<file path="src/rtl/best_1ofn_pipe_if.sv">
// Candidate/result bundle for the best-1-of-N selector. The master drives the
// candidates and deadtime; the slave (the selector) returns the registered winner.
interface best_1ofn_pipe_if #(
  parameter int NCH   = 7,
  parameter int CHW   = 4,
  parameter int PATW  = 7,
  parameter int KEYW  = 5,
  parameter int OFFW  = 4,
  parameter int QLTW  = 6,
  parameter int BNDW  = 5,
  parameter int CARW  = 12,
  parameter int DEADW = 4
);
  logic                     vld_in;
  logic [NCH*PATW-1:0]      pat_in;
  logic [NCH*KEYW-1:0]      key_in;
  logic [NCH*OFFW-1:0]      offs_in;
  logic [NCH*QLTW-1:0]      qlt_in;
  logic [NCH*BNDW-1:0]      bend_in;
  logic [NCH*CARW-1:0]      carry_in;
  logic [NCH-1:0]           bsy_in;
  logic [DEADW-1:0]         deadtime;

  logic                     best_vld;
  logic                     best_bsy;
  logic [CHW-1:0]           best_ch;
  logic [PATW-1:0]          best_pat;
  logic [CHW+KEYW-1:0]      best_key;
  logic [CHW+KEYW+1:0]      best_subkey;
  logic [QLTW-1:0]          best_qlt;
  logic [BNDW-1:0]          best_bend;
  logic [CARW-1:0]          best_carry;
  logic [NCH-1:0]           lock_mask;

  modport master (
    output vld_in, pat_in, key_in, offs_in, qlt_in, bend_in, carry_in, bsy_in, deadtime,
    input  best_vld, best_bsy, best_ch, best_pat, best_key, best_subkey,
           best_qlt, best_bend, best_carry, lock_mask
  );

  modport slave (
    input  vld_in, pat_in, key_in, offs_in, qlt_in, bend_in, carry_in, bsy_in, deadtime,
    output best_vld, best_bsy, best_ch, best_pat, best_key, best_subkey,
           best_qlt, best_bend, best_carry, lock_mask
  );
endinterface

</file>
<file path="src/rtl/best_1ofn_pipe.sv">
// Two-stage best-1-of-N CLCT pattern selector with per-channel winner lockout.
// Stage 1 registers candidates and sort keys; stage 2 picks and registers the winner.

module best_1ofn_lock_cnt #(
  parameter int DEADW = 4
) (
  input  logic             clock,
  input  logic             reset,
  input  logic             load,
  input  logic [DEADW-1:0] deadtime,
  output logic             lock
);
  logic [DEADW-1:0] cnt_q, cnt_d;

  // A load wins over the decrement, so the winner starts from the full deadtime.
  always_comb begin
    cnt_d = cnt_q;
    if (load)               cnt_d = deadtime;
    else if (cnt_q != '0)   cnt_d = cnt_q - 1'b1;
  end

  always_ff @(posedge clock or posedge reset) begin
    if (reset) cnt_q <= '0;
    else       cnt_q <= cnt_d;
  end

  assign lock = (cnt_q != '0);
endmodule

module best_1ofn_pipe #(
  parameter int NCH    = 7,
  parameter int CHW    = 4,
  parameter int PATW   = 7,
  parameter int KEYW   = 5,
  parameter int OFFW   = 4,
  parameter int QLTW   = 6,
  parameter int BNDW   = 5,
  parameter int CARW   = 12,
  parameter int PATLUT = 0,
  parameter int DEADW  = 4
) (
  input logic             clock,
  input logic             reset,
  best_1ofn_pipe_if.slave bus
);
  localparam int SKW  = (QLTW > PATW-1) ? QLTW : PATW-1;
  localparam int SUBW = CHW + KEYW + 2;

  typedef struct packed {
    logic [PATW-1:0] pat;
    logic [KEYW-1:0] key;
    logic [OFFW-1:0] offs;
    logic [QLTW-1:0] qlt;
    logic [BNDW-1:0] bend;
    logic [CARW-1:0] carry;
  } cand_t;

  logic [1:0]               vld_pipe_q, vld_pipe_d;
  cand_t [NCH-1:0]          cand_s1_q, cand_s1_d;
  logic [NCH-1:0][SKW-1:0]  sk_s1_q, sk_s1_d;
  logic [NCH-1:0]           bsy_s1_q, bsy_s1_d;

  always_comb begin : s1_comb
    vld_pipe_d = {vld_pipe_q[0], bus.vld_in};
    bsy_s1_d   = bus.bsy_in;
    cand_s1_d  = '0;
    sk_s1_d    = '0;
    for (int i = 0; i < NCH; i++) begin
      cand_s1_d[i].pat   = bus.pat_in[i*PATW +: PATW];
      cand_s1_d[i].key   = bus.key_in[i*KEYW +: KEYW];
      cand_s1_d[i].offs  = bus.offs_in[i*OFFW +: OFFW];
      cand_s1_d[i].qlt   = bus.qlt_in[i*QLTW +: QLTW];
      cand_s1_d[i].bend  = bus.bend_in[i*BNDW +: BNDW];
      cand_s1_d[i].carry = bus.carry_in[i*CARW +: CARW];
      // Pattern lsb is bend direction, so it never takes part in the ranking.
      if (PATLUT != 0) sk_s1_d[i] = SKW'(cand_s1_d[i].qlt);
      else             sk_s1_d[i] = SKW'(cand_s1_d[i].pat[PATW-1:1]);
    end
  end

  always_ff @(posedge clock or posedge reset) begin
    if (reset) begin
      vld_pipe_q <= '0;
      cand_s1_q  <= '0;
      sk_s1_q    <= '0;
      bsy_s1_q   <= '0;
    end else begin
      vld_pipe_q <= vld_pipe_d;
      cand_s1_q  <= cand_s1_d;
      sk_s1_q    <= sk_s1_d;
      bsy_s1_q   <= bsy_s1_d;
    end
  end

  logic [NCH-1:0] lock, eff_bsy, win_oh;
  logic           found;
  logic [CHW-1:0] win_ch;
  logic [SKW-1:0] win_sk;
  cand_t          win_c;

  // Strict '>' keeps the lowest index on ties; busy channels are skipped outright.
  always_comb begin : s2_select
    eff_bsy = bsy_s1_q | lock;
    found   = 1'b0;
    win_ch  = '0;
    win_sk  = '0;
    win_c   = '0;
    for (int i = 0; i < NCH; i++) begin
      if (!eff_bsy[i] && (!found || sk_s1_q[i] > win_sk)) begin
        found  = 1'b1;
        win_ch = CHW'(i);
        win_sk = sk_s1_q[i];
        win_c  = cand_s1_q[i];
      end
    end
    win_oh = '0;
    for (int i = 0; i < NCH; i++)
      win_oh[i] = vld_pipe_q[0] & found & (win_ch == CHW'(i)) & (bus.deadtime != '0);
  end

  for (genvar g = 0; g < NCH; g++) begin : g_lane
    best_1ofn_lock_cnt #(.DEADW(DEADW)) u_cnt (
      .clock    (clock),
      .reset    (reset),
      .load     (win_oh[g]),
      .deadtime (bus.deadtime),
      .lock     (lock[g])
    );
  end

  logic                best_bsy_q, best_bsy_d;
  logic [CHW-1:0]      best_ch_q, best_ch_d;
  logic [PATW-1:0]     best_pat_q, best_pat_d;
  logic [CHW+KEYW-1:0] best_key_q, best_key_d;
  logic [SUBW-1:0]     best_subkey_q, best_subkey_d;
  logic [QLTW-1:0]     best_qlt_q, best_qlt_d;
  logic [BNDW-1:0]     best_bend_q, best_bend_d;
  logic [CARW-1:0]     best_carry_q, best_carry_d;

  always_comb begin : out_comb
    best_bsy_d    = 1'b0;
    best_ch_d     = '0;
    best_pat_d    = '0;
    best_key_d    = '0;
    best_subkey_d = '0;
    best_qlt_d    = '0;
    best_bend_d   = '0;
    best_carry_d  = '0;
    if (vld_pipe_q[0]) begin
      if (found) begin
        best_ch_d     = win_ch;
        best_pat_d    = win_c.pat;
        best_key_d    = {win_ch, win_c.key};
        best_subkey_d = SUBW'(win_c.offs) + {1'b0, win_ch, win_c.key, 1'b0};
        best_qlt_d    = win_c.qlt;
        best_bend_d   = win_c.bend;
        best_carry_d  = win_c.carry;
      end else begin
        best_bsy_d    = 1'b1;
      end
    end
  end

  always_ff @(posedge clock or posedge reset) begin
    if (reset) begin
      best_bsy_q    <= 1'b0;
      best_ch_q     <= '0;
      best_pat_q    <= '0;
      best_key_q    <= '0;
      best_subkey_q <= '0;
      best_qlt_q    <= '0;
      best_bend_q   <= '0;
      best_carry_q  <= '0;
    end else begin
      best_bsy_q    <= best_bsy_d;
      best_ch_q     <= best_ch_d;
      best_pat_q    <= best_pat_d;
      best_key_q    <= best_key_d;
      best_subkey_q <= best_subkey_d;
      best_qlt_q    <= best_qlt_d;
      best_bend_q   <= best_bend_d;
      best_carry_q  <= best_carry_d;
    end
  end

  assign bus.best_vld    = vld_pipe_q[1];
  assign bus.best_bsy    = best_bsy_q;
  assign bus.best_ch     = best_ch_q;
  assign bus.best_pat    = best_pat_q;
  assign bus.best_key    = best_key_q;
  assign bus.best_subkey = best_subkey_q;
  assign bus.best_qlt    = best_qlt_q;
  assign bus.best_bend   = best_bend_q;
  assign bus.best_carry  = best_carry_q;
  assign bus.lock_mask   = lock;
endmodule

</file>
<file path="src/flat_wrapper.sv">
// flat-port wrapper written by rule: the top's interface ports become plain ports
module best_1ofn_pipe_flat 
#(
  parameter int NCH    = 7,
  parameter int CHW    = 4,
  parameter int PATW   = 7,
  parameter int KEYW   = 5,
  parameter int OFFW   = 4,
  parameter int QLTW   = 6,
  parameter int BNDW   = 5,
  parameter int CARW   = 12,
  parameter int PATLUT = 0,
  parameter int DEADW  = 4
)
  (clock, reset, bus_vld_in, bus_pat_in, bus_key_in, bus_offs_in, bus_qlt_in, bus_bend_in, bus_carry_in, bus_bsy_in, bus_deadtime, bus_best_vld, bus_best_bsy, bus_best_ch, bus_best_pat, bus_best_key, bus_best_subkey, bus_best_qlt, bus_best_bend, bus_best_carry, bus_lock_mask);
  best_1ofn_pipe_if #(.NCH(NCH), .CHW(CHW), .PATW(PATW), .KEYW(KEYW), .OFFW(OFFW), .QLTW(QLTW), .BNDW(BNDW), .CARW(CARW), .DEADW(DEADW)) bus_i ();
  input logic clock;
  input logic reset;
  input wire logic [$bits(bus_i.vld_in)-1:0] bus_vld_in;
  input wire logic [$bits(bus_i.pat_in)-1:0] bus_pat_in;
  input wire logic [$bits(bus_i.key_in)-1:0] bus_key_in;
  input wire logic [$bits(bus_i.offs_in)-1:0] bus_offs_in;
  input wire logic [$bits(bus_i.qlt_in)-1:0] bus_qlt_in;
  input wire logic [$bits(bus_i.bend_in)-1:0] bus_bend_in;
  input wire logic [$bits(bus_i.carry_in)-1:0] bus_carry_in;
  input wire logic [$bits(bus_i.bsy_in)-1:0] bus_bsy_in;
  input wire logic [$bits(bus_i.deadtime)-1:0] bus_deadtime;
  output wire logic [$bits(bus_i.best_vld)-1:0] bus_best_vld;
  output wire logic [$bits(bus_i.best_bsy)-1:0] bus_best_bsy;
  output wire logic [$bits(bus_i.best_ch)-1:0] bus_best_ch;
  output wire logic [$bits(bus_i.best_pat)-1:0] bus_best_pat;
  output wire logic [$bits(bus_i.best_key)-1:0] bus_best_key;
  output wire logic [$bits(bus_i.best_subkey)-1:0] bus_best_subkey;
  output wire logic [$bits(bus_i.best_qlt)-1:0] bus_best_qlt;
  output wire logic [$bits(bus_i.best_bend)-1:0] bus_best_bend;
  output wire logic [$bits(bus_i.best_carry)-1:0] bus_best_carry;
  output wire logic [$bits(bus_i.lock_mask)-1:0] bus_lock_mask;
  assign bus_i.vld_in = bus_vld_in;
  assign bus_i.pat_in = bus_pat_in;
  assign bus_i.key_in = bus_key_in;
  assign bus_i.offs_in = bus_offs_in;
  assign bus_i.qlt_in = bus_qlt_in;
  assign bus_i.bend_in = bus_bend_in;
  assign bus_i.carry_in = bus_carry_in;
  assign bus_i.bsy_in = bus_bsy_in;
  assign bus_i.deadtime = bus_deadtime;
  assign bus_best_vld = bus_i.best_vld;
  assign bus_best_bsy = bus_i.best_bsy;
  assign bus_best_ch = bus_i.best_ch;
  assign bus_best_pat = bus_i.best_pat;
  assign bus_best_key = bus_i.best_key;
  assign bus_best_subkey = bus_i.best_subkey;
  assign bus_best_qlt = bus_i.best_qlt;
  assign bus_best_bend = bus_i.best_bend;
  assign bus_best_carry = bus_i.best_carry;
  assign bus_lock_mask = bus_i.lock_mask;
  best_1ofn_pipe #(.NCH(NCH), .CHW(CHW), .PATW(PATW), .KEYW(KEYW), .OFFW(OFFW), .QLTW(QLTW), .BNDW(BNDW), .CARW(CARW), .PATLUT(PATLUT), .DEADW(DEADW)) u_core (.clock(clock), .reset(reset), .bus(bus_i));
endmodule
</file>
<file path="config.mk">
export PLATFORM = asap7
export DESIGN_NAME = best_1ofn_pipe_flat
export DESIGN_NICKNAME = d
export VERILOG_FILES = /design/src/rtl/best_1ofn_pipe_if.sv /design/src/rtl/best_1ofn_pipe.sv /design/src/flat_wrapper.sv
export SDC_FILE = /design/constraint.sdc
export NUM_CORES = 1
export LEC_CHECK = 0
export BUFFER_PORTS_ARGS = -buffer_cell BUFx4_ASAP7_75t_R
export CAP_MARGIN = 20
export CELL_PAD_IN_SITES_DETAIL_PLACEMENT = 1
export CELL_PAD_IN_SITES_GLOBAL_PLACEMENT = 2
export CORE_MARGIN = 1.5
export CORE_UTILIZATION = 40
export CORNER = WC
export CTS_BUF_LIST = BUFx4_ASAP7_75t_R
export DETAILED_ROUTE_END_ITERATION = 12
export GPL_ROUTABILITY_DRIVEN = 1
export PLACE_DENSITY_LB_ADDON = 0.1
export SLEW_MARGIN = 20
export SYNTH_ARGS = -nofsm -noshare
export SYNTH_HDL_FRONTEND = slang
export SYNTH_SLANG_ARGS = --single-unit
</file>
<file path="constraint.sdc">
# times in ps, capacitances in fF
create_clock -name clock -period 5450 [get_ports clock]
set_clock_uncertainty 20 [all_clocks]
set_input_delay 1090 -clock clock [delete_from_list [all_inputs] [get_ports clock]]
set_output_delay 1090 -clock clock [all_outputs]
set_load 0.5 [all_outputs]
</file>
==> results of run 1 <==
==> flip-flops by register name, indices dropped and copies added (netlist names) <==
register / cells
u_core.bus.best_key: 8
u_core.bus.best_subkey: 9
u_core.bus.best_bend: 5
u_core.bus.best_bsy: 1
u_core.vld_pipe_q: 2
u_core.bus.best_pat: 7
u_core.cand_s1_q: 273
u_core.g_lane.u_cnt.cnt_q: 28
u_core.bus.best_carry: 12
u_core.bus.best_qlt: 6
u_core.bsy_s1_q: 7
==> stage by stage <==
stage          total power, mW  setup slack (ps)
2_1_floorplan            0.196              2589
3_3_place_gp             0.215              2990
3_5_place_dp             0.216              2950
4_1_cts                  0.264              2942
5_1_grt                  0.276              2940
6_report                 0.265              3056
==> cell families (layout without fill, tap and decap cells) <==
group,count (synthesis),after routing,share of synthesized area (%)
XOR/XNOR,6,6,0.405
AND/OR/NAND/NOR,356,356,13.7
other,2,362,0.0368
buffers and inverters,319,678,7.53
adder cells (fa/ha/maj),15,15,0.858
AO/OA/AOI/OAI,424,424,20.4
flip-flops,358,358,57.0
==> metal layers <==
metal,wire [microns],vias to the layer above
M7,0,-
M6,4,0
M2,2590,9478
M3,2680,1059
M4,714,267
M1,-,5981
M5,385,4
==> where the power goes <==
part | internal [mW] | total [mW] | switching [mW]
registers | 0.0592 | 0.0647 | 0.00463
clock network | 0.0255 | 0.0477 | 0.0220
logic | 0.0771 | 0.152 | 0.0733
==> critical path: cells and delay by family (launching register included) <==
kind | cells | cell delay [ps]
simple gates | 6 | 321
buf+inv | 9 | 618
flops | 1 | 122
compound gates | 17 | 1229
==> placed cells by master, fill, tap and decap left out, types with 46 or more instances in the layout <==
master and instances:
AND2x2 46, AND3x1 53, AO21x1 122, BUFx4 443
DFFASRHQNx1 358, INVx1 197, NAND2x1 103, NOR2x1 54
OA211x2 114, OA21x2 66, OR3x1 52, TIEHIx1 358
==> layout make-up <==
type | count | area, sq um | area share, %
Tap cell | 178 | 5.19 | 1.74
Sequential cell | 358 | 136 | 45.4
Timing Repair Buffer | 365 | 38.0 | 12.7
Clock inverter | 15 | 0.933 | 0.312
Tie cell | 362 | 15.8 | 5.30
Inverter | 200 | 8.82 | 2.95
Clock buffer | 98 | 10.0 | 3.35
Multi-Input combinational cell | 801 | 84.2 | 28.2
==> worst max path at each step <==
| stage | from | endpoint | cells past startpoint | slack [ps] |
|---|---|---|---|---|
| finish | u_core.g_lane[0].u_cnt.cnt_q[0] | u_core.bus.best_bend[0] | 32 | 3056 |
| CTS | u_core.g_lane[0].u_cnt.cnt_q[0] | u_core.bus.best_bend[0] | 29 | 2942 |
| global placement | u_core.g_lane[0].u_cnt.cnt_q[0] | u_core.bus.best_subkey[7] | 30 | 2990 |
| floorplan | reset | u_core.bsy_s1_q[0] | 1 | 2589 |
| detailed placement | u_core.g_lane[0].u_cnt.cnt_q[0] | u_core.bus.best_bend[0] | 29 | 2950 |
| global route | u_core.g_lane[0].u_cnt.cnt_q[0] | u_core.bus.best_carry[1] | 32 | 2940 |
==> run_results.csv, run 1 <==
group,metric,value,unit
clock_tree,clockRootBuffer,"BUFx4",
critical_path,worstSetupPathType,"register to register",
global_routing,grt.busiest_layer,"M2",
detailed_routing,drtAntennaViolNets,0,
critical_path,reg2reg_from,"u_core.g_lane[0].u_cnt.cnt_q[0]",
global_routing,grtUsagem3,17.0,%
clock_tree,htree_levels,3,
worst_hold_path,min_from,"u_core.g_lane[6].u_cnt.cnt_q[3]",
clock_tree,cts_buffer_depth,3,
yosys,netlist_instances,1480,
yosys,yosys-top-cells-count,"358 x DFFASRHQNx1, 199 x INVx1, 123 x AO21x1",
placed_design,numPortBuffers,345,
pwr,power.density,886,nW/um^2
global_routing,grt_pass1_wl,9390,microns
global_routing,m2_usage,24.5,%
detailed_routing,drtIter0Drc,414,
yosys,ys_ff_latch,358,
clock_tree,cts_resized,0,
clock_tree,clk_latency,153,ps
critical_path,reg2reg_setup_slack,3056,ps
floorplanning,die_y,27.4,microns
worst_hold_path,holdPathEnd,"u_core.g_lane[6].u_cnt.cnt_q[3]",
global_routing,m4_usage,4.48,%
detailed_routing,vias,16789,
critical_path,crit_fanout,38,
placed_design,gp_congestion,0.572,
detailed_routing,drc,0,
yosys,ys_seq_area_share,57.0,%
timing,finalHoldViolCount,0,
timing,rsz0062_at_grt,"false",
timing,relSlewSlack,25.1,%
floorplanning,io_pins,350,
critical_path,end_kind,"register",
timing,timing.fmax,418,MHz
outcome,status,"finished clean",
detailed_routing,drt-total-wl,6370,microns
critical_path,rr_worst_depth,32,
global_routing,grt_use_total,10.0,%
timing,tns,0,ps
final_layout,syn2layout_area_growth,25.6,%
floorplanning,die_width,27.4,microns
placed_design,hpwl,4980,microns
floorplanning,start_util,40.6,%
critical_path,worstPathArrival,2492,ps
critical_path,critPathSlowestCell,"AO21x2",
critical_path,cp_slowest_stage_delay,137,ps
yosys,ys.flop_type,"DFFASRHQNx1",
yosys,synth_warnings,1,
final_layout,instances_no_fill,2377,
clock_tree,cts.clk_slew.worst_paths,25,ps
detailed_routing,avgViaCountPerCell,7.06,
clock_tree,cts_sinks,358,
floorplanning,die_area,750,sq um
final_layout,drive_gt1_share,35.0,%
timing,setup-violations-final,0,
final_layout,final_util,51.0,%
yosys,yosysUniqueCellTypes,49,
placed_design,place_area,286,sq um
yosys,syn_area_per_cell,0.161,sq um
placed_design,dp_cells,2256,
critical_path,startpoint_type,"register",
final_layout,fillCellCount,3795,
global_routing,grt_max_degree,73,
yosys,synth_most_common_cell,"DFFASRHQNx1",
clock_tree,hold_buffers,0,
yosys,synth_area_leaders,"DFFASRHQNx1 57%, OA211x2 5.6%, AO21x1 4.5%",
floorplanning,core_area,585,sq um
timing,post-route-min-period,2394,ps
pwr,leakage,2800,nW
yosys,async_reset_ff_share,100,%
detailed_routing,avgRoutedWirePerCell,2.68,microns
run,drv_cap,0,
timing,worst_pin_slew,240,ps
worst_hold_path,hold_path.class,"register to register",
critical_path,required,5548,ps
final_layout,final_area,299,sq um
yosys,synth_area,238,sq um
timing,slew_viol_final,0,
pwr,vdd_drop_max,0.271,mV
yosys,synthDominantCellAreaShare,57.0,%
critical_path,r2r-end,"u_core.bus.best_bend[0]",
floorplanning,num_rows,89,
final_layout,fin_nets,2443,
clock_tree,cts_buffers,67,
timing,hold_ws,78.5,ps
timing,period_share,43.9,%
global_routing,first_global_vias,15384,
clock_tree,postCtsSetupRepairBufs,0,
clock_tree,cts_tree,"built",
detailed_routing,drtPass1Iterations,4,
global_routing,grt_overflow,0,
final_layout,antennaDiodeCount,0,
yosys,yosys.area.top_type,"DFFASRHQNx1",
worst_hold_path,whs_path_depth,1,
Note: power is estimated with default switching activity, not from simulation.
==> run 2: changes to the inputs <==
--- a/config.mk
+++ b/config.mk
@@ -10,7 +10,7 @@
 export CELL_PAD_IN_SITES_DETAIL_PLACEMENT = 1
 export CELL_PAD_IN_SITES_GLOBAL_PLACEMENT = 2
 export CORE_MARGIN = 1.5
-export CORE_UTILIZATION = 40
+export CORE_UTILIZATION = 39
 export CORNER = WC
 export CTS_BUF_LIST = BUFx4_ASAP7_75t_R
 export DETAILED_ROUTE_END_ITERATION = 12
==> constraint.sdc (replaced) <==
# times in ps, capacitances in fF
create_clock -name clock -period 2320 [get_ports clock]
set_clock_uncertainty 20 [all_clocks]
set_input_delay 464 -clock clock [delete_from_list [all_inputs] [get_ports clock]]
set_output_delay 464 -clock clock [all_outputs]
set_load 0.5 [all_outputs]
==> run 2 against run 1 <==
Compared with the run above:
- core utilization shrank 1.7 points
- combinational power grew 130%
- fmax grew 8.5%
- clock-buffer cell count shrank 6
- first-iteration DRC count grew 27%
- global-route usage shrank 0.25 points
==> run_results.csv, run 2 (synthesized netlist as in run 1, its figures left out) <==
group,metric,value,unit
timing,timing.fmax,453,MHz
critical_path,worstSetupPathType,"register to register",
timing,slew_viol_final,0,
pwr,power.density,2060,nW/um^2
critical_path,path_buf_inv,3,
outcome,status,"finished clean",
worst_hold_path,hold_path.class,"register to register",
detailed_routing,avgViaCountPerCell,6.95,
critical_path,critPathSlowestCell,"AO21x2",
critical_path,reg2reg_setup_slack,114,ps
floorplanning,core_area,606,sq um
floorplanning,die_width,27.7,microns
timing,setup-violations-final,0,
detailed_routing,wl_m4,684,microns
floorplanning,start_util,39.2,%
clock_tree,clk_latency,154,ps
detailed_routing,drc,0,
final_layout,top_register,"u_core.cand_s1_q",
timing,worst_pin_slew,235,ps
final_layout,multi_input_area,84.2,sq um
clock_tree,cts_sinks,358,
pwr,p_int,0.376,mW
detailed_routing,wl_m3,2560,microns
global_routing,grt_overflow,0,
placed_design,hpwl,4940,microns
final_layout,syn2layout_area_growth,25.7,%
final_layout,largest_reg_flops,273,
critical_path,required,2412,ps
timing,finalHoldViolCount,0,
placed_design,gp_congestion,0.582,
timing,tns,0,ps
critical_path,crit_fanout,44,
clock_tree,hold_buffers,0,
pwr,leakage,2790,nW
critical_path,worstPathArrival,2298,ps
pwr,power,0.615,mW
final_layout,layout.cells.most_common,"BUFx4",
global_routing,grt_use_total,9.75,%
clock_tree,clockRootBuffer,"BUFx4",
critical_path,end_kind,"register",
global_routing,grt_pass1_wl,9260,microns
global_routing,grt_max_degree,96,
clock_tree,cts.clk_slew.worst_paths,29,ps
pwr,swShare,38.3,%
clock_tree,htree_levels,3,
pwr,combPwrFrac,57.7,%
detailed_routing,drt-total-wl,6320,microns
detailed_routing,drtIter0Drc,524,
clock_tree,postCtsSetupRepairBufs,0,
pwr,clockPowerShare,17.7,%
placed_design,preCtsSetupSlack,106,ps
clock_tree,cts_tree,"built",
clock_tree,cts_resized,0,
placed_design,numPortBuffers,345,
global_routing,first_global_vias,15414,
floorplanning,die_y,27.7,microns
clock_tree,cts_buffers,66,
run,drv_cap,0,
timing,rsz0062_at_grt,"false",
final_layout,register_area,136,sq um
detailed_routing,avgRoutedWirePerCell,2.66,microns
clock_tree,cts_buffer_depth,3,
timing,period_share,95.1,%
final_layout,drive_gt1_share,34.9,%
floorplanning,num_rows,91,
critical_path,path_delay_family,"compound AO/OA/AOI/OAI gates",
floorplanning,io_pins,350,
timing,timing.final.ws_setup,114,ps
detailed_routing,m2_length,2640,microns
detailed_routing,vias,16534,
timing,relSlewSlack,26.6,%
final_layout,antennaDiodeCount,0,
final_layout,final_cell_mix,"437 x BUFx4, 358 x DFFASRHQNx1, 358 x TIEHIx1, 197 x INVx1, 122 x AO21x1",
floorplanning,die_area,767,sq um
pwr,seq_power_share,24.5,%
detailed_routing,drtAntennaViolNets,0,
critical_path,cp_slowest_stage_delay,136,ps
pwr,vdd_drop_max,0.788,mV
detailed_routing,drtPass1Iterations,4,
timing,post-route-min-period,2206,ps
final_layout,fillCellCount,3895,
final_layout,fin_nets,2442,
pwr,p_switching,0.236,mW
critical_path,startpoint_type,"register",
run 2: metal layers:
layer  vias up  global-route usage [%]  share of wire [%]
M7           -                       0                  0
M1        5977                       -                  -
M5           2                    4.58                6.9
M4         278                    4.38                 11
M6           0                       0                  0
M2        9362                    24.0                 42
M3         915                    16.0                 40
run 2: area by class of cell:
class	instances	area share [%]
flip-flops and latches	358	45.4
multi-input cells	801	28.2
repair buffers	365	12.9
tie cells	362	5.30
clock buffers	92	3.14
inverters	200	2.95
well taps	182	1.78
clock inverters	18	0.400
run 2: metrics by stage:
step | cells | hold slack [ps] | utilization [%] | cell area, sq um
after floorplan | 1840 | 72.9 | - | 254
after global placement | 2260 | 77.5 | 47.2 | 286
after detailed placement | 2260 | 77.7 | 47.2 | 286
after CTS | 2370 | 77.7 | 48.9 | 297
after global routing | 2378 | 80.3 | 49.3 | 299
final | 2378 | 78.0 | 49.3 | 299
run 2: worst paths after layout:
path | from | to | cells past startpoint
setup reg to reg | u_core.g_lane[0].u_cnt.cnt_q[1] | u_core.bus.best_subkey[4] | 30
min in group asynchronous | reset | u_core.cand_s1_q[15] | 2
hold reg to reg | u_core.g_lane[6].u_cnt.cnt_q[3] | u_core.g_lane[6].u_cnt.cnt_q[3] | 1
setup / recovery | u_core.g_lane[0].u_cnt.cnt_q[1] | u_core.bus.best_subkey[4] | 30
max in group asynchronous | reset | u_core.g_lane[6].u_cnt.cnt_q[1] | 4
hold / removal | u_core.g_lane[6].u_cnt.cnt_q[3] | u_core.g_lane[6].u_cnt.cnt_q[3] | 1
run 2: worst reg2reg max path: cells and delay by family, from the launching register on:
| kind | cells | stage delay (ps) |
|---|---|---|
| DFF | 1 | 126 |
| AOI/OAI and AO/OA | 18 | 1152 |
| buffers and inverters | 3 | 356 |
| and+or+nand+nor | 9 | 513 |
run 2: power groups by stage:
stage               Clock [mW]  Combinational (mW)  Sequential [mW]
finish                   0.109               0.355            0.151
global route             0.118               0.373            0.152
CTS                      0.111               0.352            0.151
detailed placement           0               0.352            0.153
global placement             0               0.348            0.153
floorplan                    0               0.304            0.154
==> run 3: changes to the inputs <==
--- a/config.mk
+++ b/config.mk
@@ -9,8 +9,9 @@
 export CAP_MARGIN = 20
 export CELL_PAD_IN_SITES_DETAIL_PLACEMENT = 1
 export CELL_PAD_IN_SITES_GLOBAL_PLACEMENT = 2
+export CORE_ASPECT_RATIO = 0.5
 export CORE_MARGIN = 1.5
-export CORE_UTILIZATION = 39
+export CORE_UTILIZATION = 30
 export CORNER = WC
 export CTS_BUF_LIST = BUFx4_ASAP7_75t_R
 export DETAILED_ROUTE_END_ITERATION = 12
==> run 3 against run 2 <==
Compared with the run above:
- via count shrank 1.8%
- combinational power hardly changed
- final area decreased by 0.20%
- critical endpoint is now u_core.bus.best_subkey[7]
==> run_results.csv, run 3 (synthesized netlist as in run 1, its figures left out) <==
group,metric,value,unit
clock_tree,cts_sinks,358,
placed_design,hpwl,5030,microns
detailed_routing,avgRoutedWirePerCell,2.75,microns
pwr,seq_power_share,24.8,%
clock_tree,cts_tree,"built",
detailed_routing,avgViaCountPerCell,6.85,
critical_path,startpoint_type,"register",
final_layout,drive_gt1_share,34.6,%
global_routing,grt_use_total,7.89,%
detailed_routing,drtPass1Iterations,4,
global_routing,grt_overflow,0,
critical_path,critPathSlowestCell,"DFFASRHQNx1",
detailed_routing,vias,16229,
critical_path,crit_fanout,36,
final_layout,layout.cells.most_common,"BUFx4",
critical_path,cp_slowest_stage_delay,135,ps
timing,post-route-min-period,2009,ps
timing,timing.fmax,498,MHz
timing,finalHoldViolCount,0,
final_layout,instances_no_fill,2369,
floorplanning,die_width,42.8,microns
clock_tree,cts_buffer_depth,3,
clock_tree,htree_levels,2,
final_layout,antennaDiodeCount,0,
timing,worst_pin_slew,219,ps
outcome,status,"finished clean",
timing,tns,0,ps
timing,relSlewSlack,31.4,%
timing,period_share,86.6,%
global_routing,first_global_vias,15834,
run,drv_cap,0,
global_routing,grt_pass1_wl,9520,microns
placed_design,gp_congestion,0.547,
detailed_routing,drc,0,
final_layout,largest_reg_flops,273,
timing,hold_ws,83.9,ps
clock_tree,postCtsSetupRepairBufs,0,
timing,slew_viol_final,0,
final_layout,fin_nets,2444,
final_layout,final_cell_mix,"425 x BUFx4, 358 x DFFASRHQNx1, 358 x TIEHIx1, 197 x INVx1, 122 x AO21x1",
final_layout,register_area,136,sq um
critical_path,required,2423,ps
timing,rsz0062_at_grt,"false",
critical_path,end_kind,"register",
clock_tree,clk_latency,167,ps
pwr,vdd_drop_max,0.526,mV
pwr,clockPowerShare,16.6,%
worst_hold_path,hold_path.class,"register to register",
detailed_routing,drt-total-wl,6520,microns
final_layout,syn2layout_area_growth,25.4,%
pwr,power.density,2040,nW/um^2
clock_tree,cts_resized,0,
detailed_routing,drtAntennaViolNets,0,
floorplanning,die_area,981,sq um
clock_tree,clockRootBuffer,"BUFx4",
detailed_routing,drtIter0Drc,375,
floorplanning,start_util,30.3,%
floorplanning,io_pins,350,
final_layout,top_register,"u_core.cand_s1_q",
floorplanning,die_y,22.9,microns
clock_tree,hold_buffers,0,
critical_path,worstPathArrival,2112,ps
pwr,leakage,2790,nW
final_layout,fillCellCount,4573,
clock_tree,cts.clk_slew.worst_paths,27,ps
placed_design,numPortBuffers,345,
global_routing,grt_max_degree,72,
pwr,p_switching,0.234,mW
final_layout,multi_input_area,84.2,sq um
critical_path,cp_common_cell,"AO21x2",
timing,setup-violations-final,0,
placed_design,dp_cells,2265,
floorplanning,core_area,784,sq um
clock_tree,cts_buffers,60,
pwr,combPwrFrac,58.6,%
pwr,swShare,38.4,%
critical_path,worstSetupPathType,"register to register",
pwr,p_int,0.372,mW
floorplanning,num_rows,73,
[run 3: path summary, 6_finish.rpt]
path / start / to / slack (ps) / cells after the start
min reg2reg: u_core.g_lane[6].u_cnt.cnt_q[3] / u_core.g_lane[6].u_cnt.cnt_q[3] / 84 / 1
max in group asynchronous: reset / u_core.cand_s1_q[240] / 1586 / 4
max: u_core.g_lane[0].u_cnt.cnt_q[3] / u_core.bus.best_subkey[7] / 311 / 28
max reg2reg: u_core.g_lane[0].u_cnt.cnt_q[3] / u_core.bus.best_subkey[7] / 311 / 28
min: u_core.g_lane[6].u_cnt.cnt_q[3] / u_core.g_lane[6].u_cnt.cnt_q[3] / 84 / 1
min in group asynchronous: reset / u_core.cand_s1_q[12] / 320 / 2
[run 3: layer usage]
layer,share of wire [%],routed length [microns],up-vias,GRT usage (%)
M6,0,0,0,0
M7,0,0,-,0
M4,6.3,408,436,2.62
M5,11,700,0,5.12
M2,33,2170,9142,14.7
M3,50,3240,682,16.4
M1,-,-,5969,-
[run 3: area by class of cell]
cell class / instances / share of cell area (%)
Timing Repair Buffer: 373 / 13.2
Sequential cell: 358 / 45.5
Clock buffer: 80 / 2.74
Tie cell: 362 / 5.31
Inverter: 200 / 2.96
Clock inverter: 12 / 0.342
Tap cell: 183 / 1.79
Multi-Input combinational cell: 801 / 28.2
[run 3: per-stage QoR]
stage               instance area [sq um]  setup slack, ps  util, %  total power [mW]
detailed placement                    287              312     36.5             0.508
global route                          298              223     38.0             0.639
floorplan                             254             85.1        -             0.458
CTS                                   296              298     37.7             0.611
finish                                298              311     38.0             0.608
global placement                      287              338     36.5             0.508
[run 3: power by group through the flow]
stage                     sequential [mW]  clock [mW]  combinational [mW]
final                               0.151       0.101               0.356
after global routing                0.152       0.110               0.377
after CTS                           0.151       0.104               0.356
after detailed placement            0.153           0               0.355
after global placement              0.153           0               0.355
after floorplan                     0.154           0               0.304
[run 3: worst max-delay path: cells and delay by family (launching register included)]
family	cells	cell delay (ps)
AOI/OAI and AO/OA	17	1094
adders and majority gates	2	109
DFF	1	135
and+or+nand+nor	8	499
buffers and inverters	1	99
